## src/rtl/can_bit_sync.sv

```systemverilog
// can_bit_sync: CAN receive front end that synchronises can_rx, integrates bus idle,
// hard-syncs on SOF, generates the bit-time sample point and destuffs the bitstream.
//
// Ports:
//   clk         in   system clock
//   rst         in   synchronous reset, active-high
//   can_rx      in   raw CAN receive line (1 = recessive)
//   destuff_en  in   apply stuff rule to samples (sampled at the sample point only)
//   sof_detect  out  1-cycle pulse on SOF hard sync
//   bit_valid   out  1-cycle pulse: bit_value holds a destuffed data bit
//   bit_value   out  last sampled bit (held between samples)
//   stuff_err   out  1-cycle pulse: 6th equal sample while destuffing
//   frame_end   out  1-cycle pulse: IDLE_BITS recessive samples seen in a frame
//   bus_idle    out  level: bus idle, SOF armed
//
// Optional feature: define RESYNC_EN to enable soft resynchronisation on
// recessive-to-dominant edges inside a frame (limited by SJW, once per bit).
module can_bit_sync #(
    parameter int CLK_FREQ_MHZ  = 100,
    parameter int BIT_RATE_KBPS = 1000,
    parameter int SAMPLE_PCT    = 75,
    parameter int IDLE_BITS     = 11,
    parameter int SYNC_STAGES   = 2,
    parameter int SJW           = 4
) (
    input  logic clk,
    input  logic rst,
    input  logic can_rx,
    input  logic destuff_en,
    output logic sof_detect,
    output logic bit_valid,
    output logic bit_value,
    output logic stuff_err,
    output logic frame_end,
    output logic bus_idle
);
    localparam int BIT_TICKS   = CLK_FREQ_MHZ * 1000 / BIT_RATE_KBPS;
    localparam int SAMPLE_TICK = BIT_TICKS * SAMPLE_PCT / 100;
    // time-quantum counter is sized to also hold the early-resync sum e+SJW+1
    localparam int TW = $clog2(BIT_TICKS + SJW + 1);
    localparam int IW = $clog2(IDLE_BITS + 1);

    typedef enum logic [1:0] {INTEG, IDLE, RX} state_t;

    state_t                 state, state_nxt;
    logic [SYNC_STAGES-1:0] sync_q;
    logic                   rx_s, rx_s_d, fall, sample, idle_hit;
    logic [TW-1:0]          tq_cnt, tq_nxt;
    logic [IW-1:0]          idle_cnt, idle_nxt;
    logic [2:0]             same_cnt, same_nxt;
    logic                   last_bit, last_nxt;
    logic                   sof_nxt, valid_nxt, value_nxt, err_nxt, end_nxt, idle_lvl_nxt;
`ifdef RESYNC_EN
    logic                   resynced, resynced_nxt;
    logic [TW-1:0]          late_tq, early_sum, early_tq;
`endif

    assign rx_s     = sync_q[SYNC_STAGES-1];
    assign fall     = rx_s_d & ~rx_s;
    assign sample   = tq_cnt == TW'(SAMPLE_TICK - 1);
    assign idle_hit = sample && rx_s && idle_cnt == IW'(IDLE_BITS - 1);

`ifdef RESYNC_EN
    // late edge: pull the phase back by up to SJW; early edge: push it forward,
    // where an edge closer than SJW to the bit end lands on tick 1 of the next bit
    assign late_tq   = (tq_cnt < TW'(SJW)) ? TW'(1) : tq_cnt - TW'(SJW - 1);
    assign early_sum = (tq_cnt > TW'(BIT_TICKS - SJW)) ? TW'(BIT_TICKS + 1) : tq_cnt + TW'(SJW + 1);
    assign early_tq  = (early_sum >= TW'(BIT_TICKS)) ? early_sum - TW'(BIT_TICKS) : early_sum;
`endif

    always_comb begin
        state_nxt    = state;
        tq_nxt       = (tq_cnt == TW'(BIT_TICKS - 1)) ? '0 : tq_cnt + TW'(1);
        idle_nxt     = idle_cnt;
        same_nxt     = same_cnt;
        last_nxt     = last_bit;
        value_nxt    = bit_value;
        idle_lvl_nxt = bus_idle;
        sof_nxt      = 1'b0;
        valid_nxt    = 1'b0;
        err_nxt      = 1'b0;
        end_nxt      = 1'b0;
`ifdef RESYNC_EN
        resynced_nxt = (tq_cnt == TW'(BIT_TICKS - 1)) ? 1'b0 : resynced;
`endif
        if (sample && state != IDLE)
            idle_nxt = (!rx_s || idle_hit) ? '0 : idle_cnt + IW'(1);
        case (state)
            INTEG: begin
                if (idle_hit) begin
                    state_nxt    = IDLE;
                    idle_lvl_nxt = 1'b1;
                end
            end
            IDLE: begin
                if (fall) begin
                    // the edge cycle itself is tick 0 of the SOF bit
                    tq_nxt       = TW'(1);
                    sof_nxt      = 1'b1;
                    idle_lvl_nxt = 1'b0;
                    same_nxt     = 3'd0;
                    state_nxt    = RX;
`ifdef RESYNC_EN
                    resynced_nxt = 1'b0;
`endif
                end
            end
            RX: begin
                if (sample) begin
                    value_nxt = rx_s;
                    if (destuff_en && same_cnt == 3'd5) begin
                        if (rx_s != last_bit) begin
                            same_nxt = 3'd1;
                            last_nxt = rx_s;
                        end else begin
                            err_nxt = 1'b1;
                        end
                    end else begin
                        valid_nxt = 1'b1;
                        same_nxt  = (rx_s != last_bit) ? 3'd1 : (same_cnt == 3'd5) ? 3'd5 : same_cnt + 3'd1;
                        last_nxt  = rx_s;
                    end
                    if (idle_hit) begin
                        end_nxt      = 1'b1;
                        idle_lvl_nxt = 1'b1;
                        state_nxt    = IDLE;
                    end
                end
`ifdef RESYNC_EN
                else if (fall && !resynced && tq_cnt != '0) begin
                    tq_nxt       = (tq_cnt < TW'(SAMPLE_TICK - 1)) ? late_tq : early_tq;
                    // an early jump that wraps has already started the next bit
                    resynced_nxt = (tq_cnt < TW'(SAMPLE_TICK - 1)) || (early_tq > tq_cnt);
                end
`endif
            end
            default: state_nxt = INTEG;
        endcase
    end

    always_ff @(posedge clk) begin
        if (rst) begin
            sync_q     <= '1;
            rx_s_d     <= 1'b1;
            state      <= INTEG;
            tq_cnt     <= '0;
            idle_cnt   <= '0;
            same_cnt   <= 3'd0;
            last_bit   <= 1'b0;
            sof_detect <= 1'b0;
            bit_valid  <= 1'b0;
            bit_value  <= 1'b0;
            stuff_err  <= 1'b0;
            frame_end  <= 1'b0;
            bus_idle   <= 1'b0;
`ifdef RESYNC_EN
            resynced   <= 1'b0;
`endif
        end else begin
            sync_q     <= {sync_q[SYNC_STAGES-2:0], can_rx};
            rx_s_d     <= rx_s;
            state      <= state_nxt;
            tq_cnt     <= tq_nxt;
            idle_cnt   <= idle_nxt;
            same_cnt   <= same_nxt;
            last_bit   <= last_nxt;
            sof_detect <= sof_nxt;
            bit_valid  <= valid_nxt;
            bit_value  <= value_nxt;
            stuff_err  <= err_nxt;
            frame_end  <= end_nxt;
            bus_idle   <= idle_lvl_nxt;
`ifdef RESYNC_EN
            resynced   <= resynced_nxt;
`endif
        end
    end
endmodule

```

## config.mk

```make
export PLATFORM = ihp-sg13g2
export DESIGN_NAME = can_bit_sync
export DESIGN_NICKNAME = d
export VERILOG_FILES = /design/src/rtl/can_bit_sync.sv
export SDC_FILE = /design/constraint.sdc
export NUM_CORES = 1
export LEC_CHECK = 0
export ABC_AREA = 1
export BUFFER_PORTS_ARGS = -buffer_cell sg13g2_buf_4
export CAP_MARGIN = 10
export CORE_UTILIZATION = 25
export CTS_CLUSTER_SIZE = 6
export DETAILED_ROUTE_END_ITERATION = 7
export PLACE_DENSITY = 0.43
export SLEW_MARGIN = 15
export SYNTH_ARGS = -nofsm -noshare
export SYNTH_HDL_FRONTEND = slang
export SYNTH_SLANG_ARGS = --single-unit
```

## constraint.sdc

```tcl
create_clock -name clk -period 1.5 [get_ports clk]
set_input_delay 0.15 -clock clk [delete_from_list [all_inputs] [get_ports clk]]
set_output_delay 0.15 -clock clk [all_outputs]
set_load 0.01 [all_outputs]
```

=== Word level (Yosys, flattened, before mapping) ===
Cells that the tools add are included.

* $add $sub $neg: 3
* Equal/unequal tests: 12
* Multiplexer cells: 25
* Bitwise operators: 6
* Reductions and logical operators: 17

{| class="wikitable"
|+ Operators with widths
! kind !! number
|-
| $mux 7 || 3
|-
| $mux 3 || 6
|-
| $eq 7x7->1 const B || 2
|-
| $mux 1 || 9
|-
| $add 7x1->7 const B || 1
|-
| $mux 2 || 3
|-
| $pmux 2 s3 || 1
|-
| $pmux 3 s2 || 1
|-
| $reduce_and 3->1 || 2
|-
| $not 1->1 || 5
|-
| $add 4x1->4 const B || 1
|-
| $eq 4x4->1 const B || 1
|-
| $logic_and 1x1->1 || 4
|-
| $mux 4 || 1
|-
| $ne 2x1->1 const B || 2
|-
| $ne 2x2->1 const B || 2
|-
| $reduce_and 2->1 || 2
|-
| $reduce_and 4->1 || 1
|-
| $reduce_or 4->1 || 1
|-
| $add 3x1->3 const B || 1
|-
| $eq 3x3->1 const B || 1
|-
| $ne 3x3->1 const B || 1
|-
| $pmux 1 s3 || 1
|-
| $reduce_bool 3->1 || 1
|-
| 10 further kinds || 10
|}

* Bits in registers: 26
* Input bits: 4

=== Logic depth before layout (Yosys ltp) ===
Gate-level depths: netlist of run 1.

* Word-level depth: 6
* Depth in mapped cells: 10
* Depth with buffers taken out: 10

=== Worst setup path after synthesis of run 1 ===
No wires, ideal clock.

* Kind: register -> register
* Start point: reg tq_cnt[0]
* End point: reg same_cnt[2]
* Library setup time: 119 ps
* Arrival time: 738 ps
* Path slack: 643 ps
* Cell stages (with the launch flop): 10
* Buffers on the path: 0
* Path through: dfrbpq_1 inv_2 nand2_2 nor2_1 nand2_2 a21oi_2 nand2_2 nand2_1 nand2_1 nor2b_2

* Word-level cells in the longest chain between the ends: 3

{| class="wikitable"
|+ Ends and longest elaborated chain
! what !! RTL line !! text
|-
| from (decl) || 48 || <nowiki>logic [TW-1:0] tq_cnt, tq_nxt;</nowiki>
|-
| from (signal assigned) || 163 || <nowiki>tq_cnt <= tq_nxt;</nowiki>
|-
| $eq 7x7->1 || 60 || <nowiki>assign sample = tq_cnt == TW'(SAMPLE_TICK - 1);</nowiki>
|-
| $ne 2x2->1 (no line) || n/a ||
|-
| $reduce_and 4->1 (no line) || n/a ||
|-
| to (signal assigned) || 165 || <nowiki>same_cnt <= same_nxt;</nowiki>
|-
| to (decl) || 50 || <nowiki>logic [2:0] same_cnt, same_nxt;</nowiki>
|}

No other way between the ends.
A chain may end at the register's enable or synchronous reset.

=== Worst setup path in the final report of run 1 ===
* Start point: reg sync_q[1]
* End point: reg idle_cnt[0]

* Word-level cells in the longest chain between the ends: 4
* Elaborated cells on any way between the ends: 5
* Classes of those cells: mux (1); reduce/logical (4)

{| class="wikitable"
|+ Ends and longest elaborated chain
! what !! RTL line !! text
|-
| from (decl) || 46 || <nowiki>logic [SYNC_STAGES-1:0] sync_q;</nowiki>
|-
| from (signal assigned) || 160 || <nowiki>sync_q <= {sync_q[SYNC_STAGES-2:0], can_rx};</nowiki>
|-
| $logic_and 1x1->1 (2 in series) || 61 || <nowiki>assign idle_hit = sample && rx_s && idle_cnt == IW'(IDLE_BITS - 1);</nowiki>
|-
| $logic_or 1x1->1 (*) || 87 || <nowiki>idle_nxt = (!rx_s || idle_hit) ? '0 : idle_cnt + IW'(1);</nowiki>
|-
| $mux 4 (*) || 87 ||
|-
| to (signal assigned) || 164 || <nowiki>idle_cnt <= idle_nxt;</nowiki>
|-
| to (decl) || 49 || <nowiki>logic [IW-1:0] idle_cnt, idle_nxt;</nowiki>
|}

Mark *: on every way between the ends. The rest lies on a longest branch, timed or not.

==> results of run 1 <==
==> stage by stage <==
| stage | setup WS (ns) | power [µW] | hold slack (ns) | instance area (µm²) |
|---|---|---|---|---|
| after CTS | 0.466 | 1270 | 0.0793 | 2850 |
| after detailed placement | 0.477 | 988 | 0.259 | 2770 |
| after global placement | 0.465 | 988 | 0.255 | 2770 |
| after floorplan | 0.643 | 978 | 0.247 | 2650 |
| after global routing | 0.360 | 1310 | 0.0757 | 2850 |
| final | 0.488 | 1260 | 0.0846 | 2850 |
==> cells in the mapped netlist <==
cell / instances / area share [%]
inv_4: 4 / 1.8
buf_4: 1 / 0.59
xor2_1: 1 / 0.59
nand2_2: 8 / 3.5
nor3_1: 5 / 1.8
nor2_1: 22 / 6.5
nand3_1: 13 / 4.8
dfrbpq_1: 26 / 52
and2_1: 1 / 0.37
nand2_1: 20 / 5.9
o21ai_1: 3 / 1.1
inv_1: 11 / 2.4
nand3b_1: 2 / 1.0
nor2_2: 7 / 3.1
inv_2: 3 / 0.88
nor2b_2: 3 / 1.5
nand2b_1: 4 / 1.5
nand4_1: 1 / 0.44
nor3_2: 3 / 2.0
xnor2_1: 5 / 2.9
nor2b_1: 1 / 0.37
tiehi: 1 / 0.29
a21oi_1: 10 / 3.7
a21oi_2: 2 / 1.2
==> path summary, 6_finish.rpt <==
kind,from,to
setup / recovery,sync_q[1]$_SDFF_PP1_,idle_cnt[0]$_SDFFE_PP0P_
hold / removal,rst,idle_cnt[3]$_SDFFE_PP0P_
setup reg to reg,sync_q[1]$_SDFF_PP1_,idle_cnt[0]$_SDFFE_PP0P_
hold reg to reg,sync_q[0]$_SDFF_PP1_,sync_q[1]$_SDFF_PP1_
==> critical path, delay by kind of cell (launching register included) <==
family / cells / cell delay (ns)
compound gates: 1 / 0.13
simple gates: 5 / 0.46
buf+inv: 1 / 0.07
flops: 1 / 0.23
==> flip-flops by register name (all words and copies together) (netlist names) <==
name        flops
tq_cnt          7
idle_cnt        4
same_cnt        3
state           2
sync_q          2
bit_valid       1
bit_value       1
bus_idle        1
frame_end       1
last_bit        1
rx_s_d          1
sof_detect      1
stuff_err       1
==> placed cells by master, fill, tap and decap left out <==
master / count
dfrbpq_1: 26
tiehi: 26
nor2_1: 22
nand2_1: 20
buf_4: 14
nand3_1: 13
inv_1: 13
a21oi_1: 10
nand2_2: 8
nor2_2: 7
xnor2_1: 5
nor3_1: 5
inv_4: 4
nand2b_1: 4
nor2b_2: 3
nor3_2: 3
inv_2: 3
o21ai_1: 3
a21oi_2: 2
nand3b_1: 2
xor2_1: 1
nor2b_1: 1
and2_1: 1
nand4_1: 1
buf_1: 1
==> cell families after synthesis <==
kind of cell | Yosys count | synth area share, %
XOR/XNOR | 6 | 3.53
buffers and inverters | 19 | 5.67
AND/OR/NAND/NOR | 90 | 32.8
flip-flops | 26 | 51.7
other | 1 | 0.295
AO/OA/AOI/OAI | 15 | 5.96
==> metal layers <==
layer / up-vias / share of wire, % / global-route usage [%]
Metal5: - / 0 / 0
Metal4: 0 / 1.5 / 0.0261
Metal3: 9 / 46 / 5.26
Metal2: 418 / 53 / 7.30
Metal1: 582 / - / -
==> where the power goes <==
part           switching, µW  total [µW]  internal, µW
logic                   23.3        35.0          11.7
clock network            152         280           127
registers               5.47         940           935
total                    181        1260          1070
==> final cells by class <==
class | instances | area [µm²] | area share [%]
repair buffers | 10 | 138 | 4.83
inverters | 18 | 125 | 4.39
tie cells | 26 | 189 | 6.62
clock inverters | 2 | 10.9 | 0.382
multi-input cells | 111 | 1040 | 36.6
flip-flops and latches | 26 | 1270 | 44.7
clock buffers | 5 | 72.6 | 2.54
==> impl_metrics.yaml, run 1 <==
layout:
  area_growth_pct: 15.8
  finalNonFillerCells: 198
  diodes: 0
  final_util_pct: 30.5
  drive_above_1_share_pct: 22.2
  nFillCells: 638
  nets: 202
clock_tree:
  post-cts-setup-buffers: 0
  ctsHoldBuffers: 0
  clock-root-buffer: "buf_4"
  post_cts_resized: 0
  cts-htree-levels: 2
  clk_pin_slew_ns: 0.05
  cts_tree: "done"
  cts_sinks: 26
  numCtsBuffers: 5
  insertion_delay_ns: 0.20
  clockBufferDepth: 2
sta:
  post-route-min-period_ns: 1.01
  finClkSkew_ns: 0.00191
  final.setup.tns_ns: 0
  relSlewSlack_pct: 92.5
  fmax_mhz: 988
  final-hold-violation-count: 0
  tightestPinTransition_ns: 0.188
  slew_viol_final: 0
  setup_violations: 0
  grt_setup_unrepaired: "no"
  period_share_pct: 67.5
  drv_fanout: 0
place:
  dp_hpwl_um: 2930
  portBuffers: 9
  placed_cells: 191
  gp_congestion: 0.438
drt:
  dr.first_iter.drc_count: 56
  dr_wl_metal4_um: 55
  via_count: 1009
  firstDrtPassIters: 4
  wl_metal2_um: 1950
  drc: 0
  via_per_inst: 5.10
  dr_wl_metal3_um: 1680
  ant_nets: 0
  wl_um: 3680
  wl_per_cell_um: 18.6
logic_synthesis:
  syn_avg_cell_area_um2: 15.7
  syn_inst: 157
  yosysSeqAreaShare_pct: 51.7
  synth-seq-cells: 26
  synthDistinctLibCells: 24
  synth_area_um2: 2460
  yosys_warnings: 1
global_route:
  grt_pass1_vias: 1053
  antenna_found_initial: 0
  gr-total-overflow: 0
  groute.usage.overall_pct: 3.09
  grt_pass1_wl_um: 5970
  grt_start_max_net_pins: 9
die:
  coreArea_um2: 9340
  ioPinCount: 10
  rows: 25
  die_width_um: 134
  fp.dieArea_um2: 18000
  initial_utilization_pct: 26.4
  die_h_um: 134
  taps: 0
flow_run:
  maxCapViolations: 0
setup_path:
  crit_fanout: 4
  cp-start-kind: "flop"
  worstSetupPathType: "flop to flop"
  required_ns: 1.58
  crit_chain: "inv_2 > nor2_1 > nand3_1 > nor2_2 > nor2_2 > o21ai_1 > nor2_1"
  max_stage_delay_ns: 0.23
  rrSetupSlack_ns: 0.49
  arrival_ns: 1.09
  slowest_stage: "dfrbpq_1"
  r2r_cells: 7
  end_kind: "flop"
power_and_ir_drop:
  p_per_area_nw_per_um2: 440
  peakVddDrop_mv: 2.21
  p_leak_uw: 0.412
worst_hold_path:
  holdPathStages: 2
  hp-class: "primary input to flop"
run_status:
  status: "finished clean"
Note: power is estimated with default switching activity, not from simulation.
==> run 2, diff against run 1 <==
clock period = 0.96 ns   (was 1.5 ns; I/O delays follow)
==> run 2 against run 1 <==
  * The flow now finishes with violations (negative setup slack)
  * Sequential share of layout area decreased by 4.1 points
  * First-iteration DRC count decreased by 13%
  * Cell count increased by 15%
  * Cell area increased by 11%
  * Core utilization increased by 3.5 points
  * Critical path type unchanged
  * Critical endpoint unchanged
  * Largest power group unchanged
==> impl_metrics.yaml, run 2 (synthesis gave the netlist of run 1 again) <==
drt:
  wl_per_cell_um: 16.9
  firstDrtPassIters: 4
  via_per_inst: 5.09
  wl_metal2_um: 2010
  wl_um: 3860
  dr_wl_metal3_um: 1740
  via_count: 1160
  dr.first_iter.drc_count: 49
  ant_nets: 0
  drc: 0
  dr_wl_metal4_um: 96
layout:
  area_growth_pct: 28.9
  multi_input_area_um2: 1120
  nets: 232
  largest_reg_flops: 7
  seq_area_um2: 1290
  largest_registers: "tq_cnt (7), idle_cnt (4), same_cnt (3)"
  drive_above_1_share_pct: 32.9
  layout_commonest_cell: "buf_1"
  diodes: 0
  top_register: "tq_cnt"
  mostFrequentLayoutCells: "buf_1 (27), tiehi (26), dfrbpq_1 (19)"
  nFillCells: 621
global_route:
  grt_pass1_vias: 1118
  grt_pass1_wl_um: 6060
  antenna_found_initial: 0
  gr-total-overflow: 0
  grt_start_max_net_pins: 9
  groute.usage.overall_pct: 3.04
power_and_ir_drop:
  p_per_area_nw_per_um2: 622
  p_leak_uw: 0.396
  finalPower_uw: 1970
  peakVddDrop_mv: 3.41
clock_tree:
  cts_tree: "done"
  cts-htree-levels: 2
  numCtsBuffers: 5
  cts_sinks: 26
  clk_pin_slew_ns: 0.05
  clock-root-buffer: "buf_4"
  insertion_delay_ns: 0.19
  clockBufferDepth: 2
sta:
  period_share_pct: 102
  grt_setup_unrepaired: "yes"
  slew_viol_final: 0
  post-route-min-period_ns: 0.975
  fin_hold_ws_ns: 0.0540
  relSlewSlack_pct: 91.9
  fin_ws_ns: -0.0149
  finClkSkew_ns: 0.00279
  fmax_mhz: 1030
  setup_violations: 2
  final-hold-violation-count: 0
  tightestPinTransition_ns: 0.204
  drv_fanout: 0
flow_run:
  maxCapViolations: 0
die:
  taps: 0
  rows: 25
  die_width_um: 134
  die_h_um: 134
  coreArea_um2: 9340
  ioPinCount: 10
  fp.dieArea_um2: 18000
  initial_utilization_pct: 26.4
setup_path:
  r2r_cells: 7
  max_stage_delay_ns: 0.23
  cp-startpoint: "sync_q[1]$_SDFF_PP1_"
  required_ns: 1.04
  crit_end: "idle_cnt[0]$_SDFFE_PP0P_"
  r2r-start: "sync_q[1]$_SDFF_PP1_"
  worst-path-buf-inv: 1
  r2r-end: "idle_cnt[0]$_SDFFE_PP0P_"
  slowest_stage: "dfrbpq_1"
  cp-start-kind: "flop"
  path_depth: 7
  worstSetupPathType: "flop to flop"
  rrSetupSlack_ns: -0.01
  end_kind: "flop"
  crit_chain: "inv_2 > nor2_1 > nand3_1 > nor2_2 > nor2_2 > o21ai_1 > nor2_1"
  arrival_ns: 1.05
  crit_family: "simple AND/OR/NAND/NOR gates"
  crit_fanout: 3
worst_hold_path:
  hp-class: "primary input to flop"
place:
  dp_hpwl_um: 2910
  post-place-ws_ns: -0.0127
  portBuffers: 9
  gp_congestion: 0.442
run_status:
  status: "finished with violations"
  violations: "negative setup slack"
[run 2: layout make-up]
| class | count | share of cell area, % |
|---|---|---|
| clock buffer | 5 | 2.29 |
| inverter | 18 | 4.00 |
| multi-input combinational | 111 | 35.3 |
| timing repair buffer | 40 | 11.6 |
| clock inverter | 2 | 0.343 |
| tie | 26 | 5.94 |
| sequential | 26 | 40.5 |
[run 2: worst min path at each step]
stage / cells after the start / start / to
after floorplan: 1 / can_rx / sync_q[0]$_SDFF_PP1_
after global placement: 1 / sync_q[0]$_SDFF_PP1_ / sync_q[1]$_SDFF_PP1_
after detailed placement: 2 / can_rx / sync_q[0]$_SDFF_PP1_
after CTS: 2 / can_rx / sync_q[0]$_SDFF_PP1_
after global routing: 2 / can_rx / sync_q[0]$_SDFF_PP1_
final: 2 / can_rx / sync_q[0]$_SDFF_PP1_
[run 2: routing by layer]
metal | global-route usage (%) | part of all wire [%] | vias up
Metal4 | 0.0782 | 2.5 | 0
Metal3 | 5.16 | 45 | 24
Metal2 | 7.14 | 52 | 500
Metal1 | - | - | 636
Metal5 | 0 | 0 | -
[run 2: per-stage QoR]
step | util (%) | instances | area [µm²] | setup TNS [ns]
floorplan | - | 182 | 2650 | 0
global placement | 31.3 | 211 | 2920 | -0.0382
detailed placement | 31.3 | 211 | 2920 | -0.0299
CTS | 32.3 | 218 | 3020 | 0
global route | 34.0 | 228 | 3180 | -0.635
finish | 34.0 | 228 | 3180 | -0.0236
[run 2: report_power, final]
part | internal (µW) | switching, µW
sequential | 1460 | 7.88
combinational | 25.2 | 42.0
clock | 199 | 235
total | 1690 | 285
[run 2: worst reg2reg max path: cells and delay by family (launching register included)]
kind | cells | stage delay (ns)
AND/OR/NAND/NOR | 5 | 0.43
flip-flops | 1 | 0.23
AO/OA/AOI/OAI | 1 | 0.15
buffers and inverters | 1 | 0.06
[run 2: timing repair]
| action | 4_1_cts | 5_1_grt |
|---|---|---|
| setup endpoints to repair | 5 | 19 |
| setup buffers | 0 | 10 |
| hold buffers | 0 | 0 |
| hold endpoints to repair | 0 | 0 |
| pin swaps | 0 | 18 |
| resized for setup | 2 | 27 |
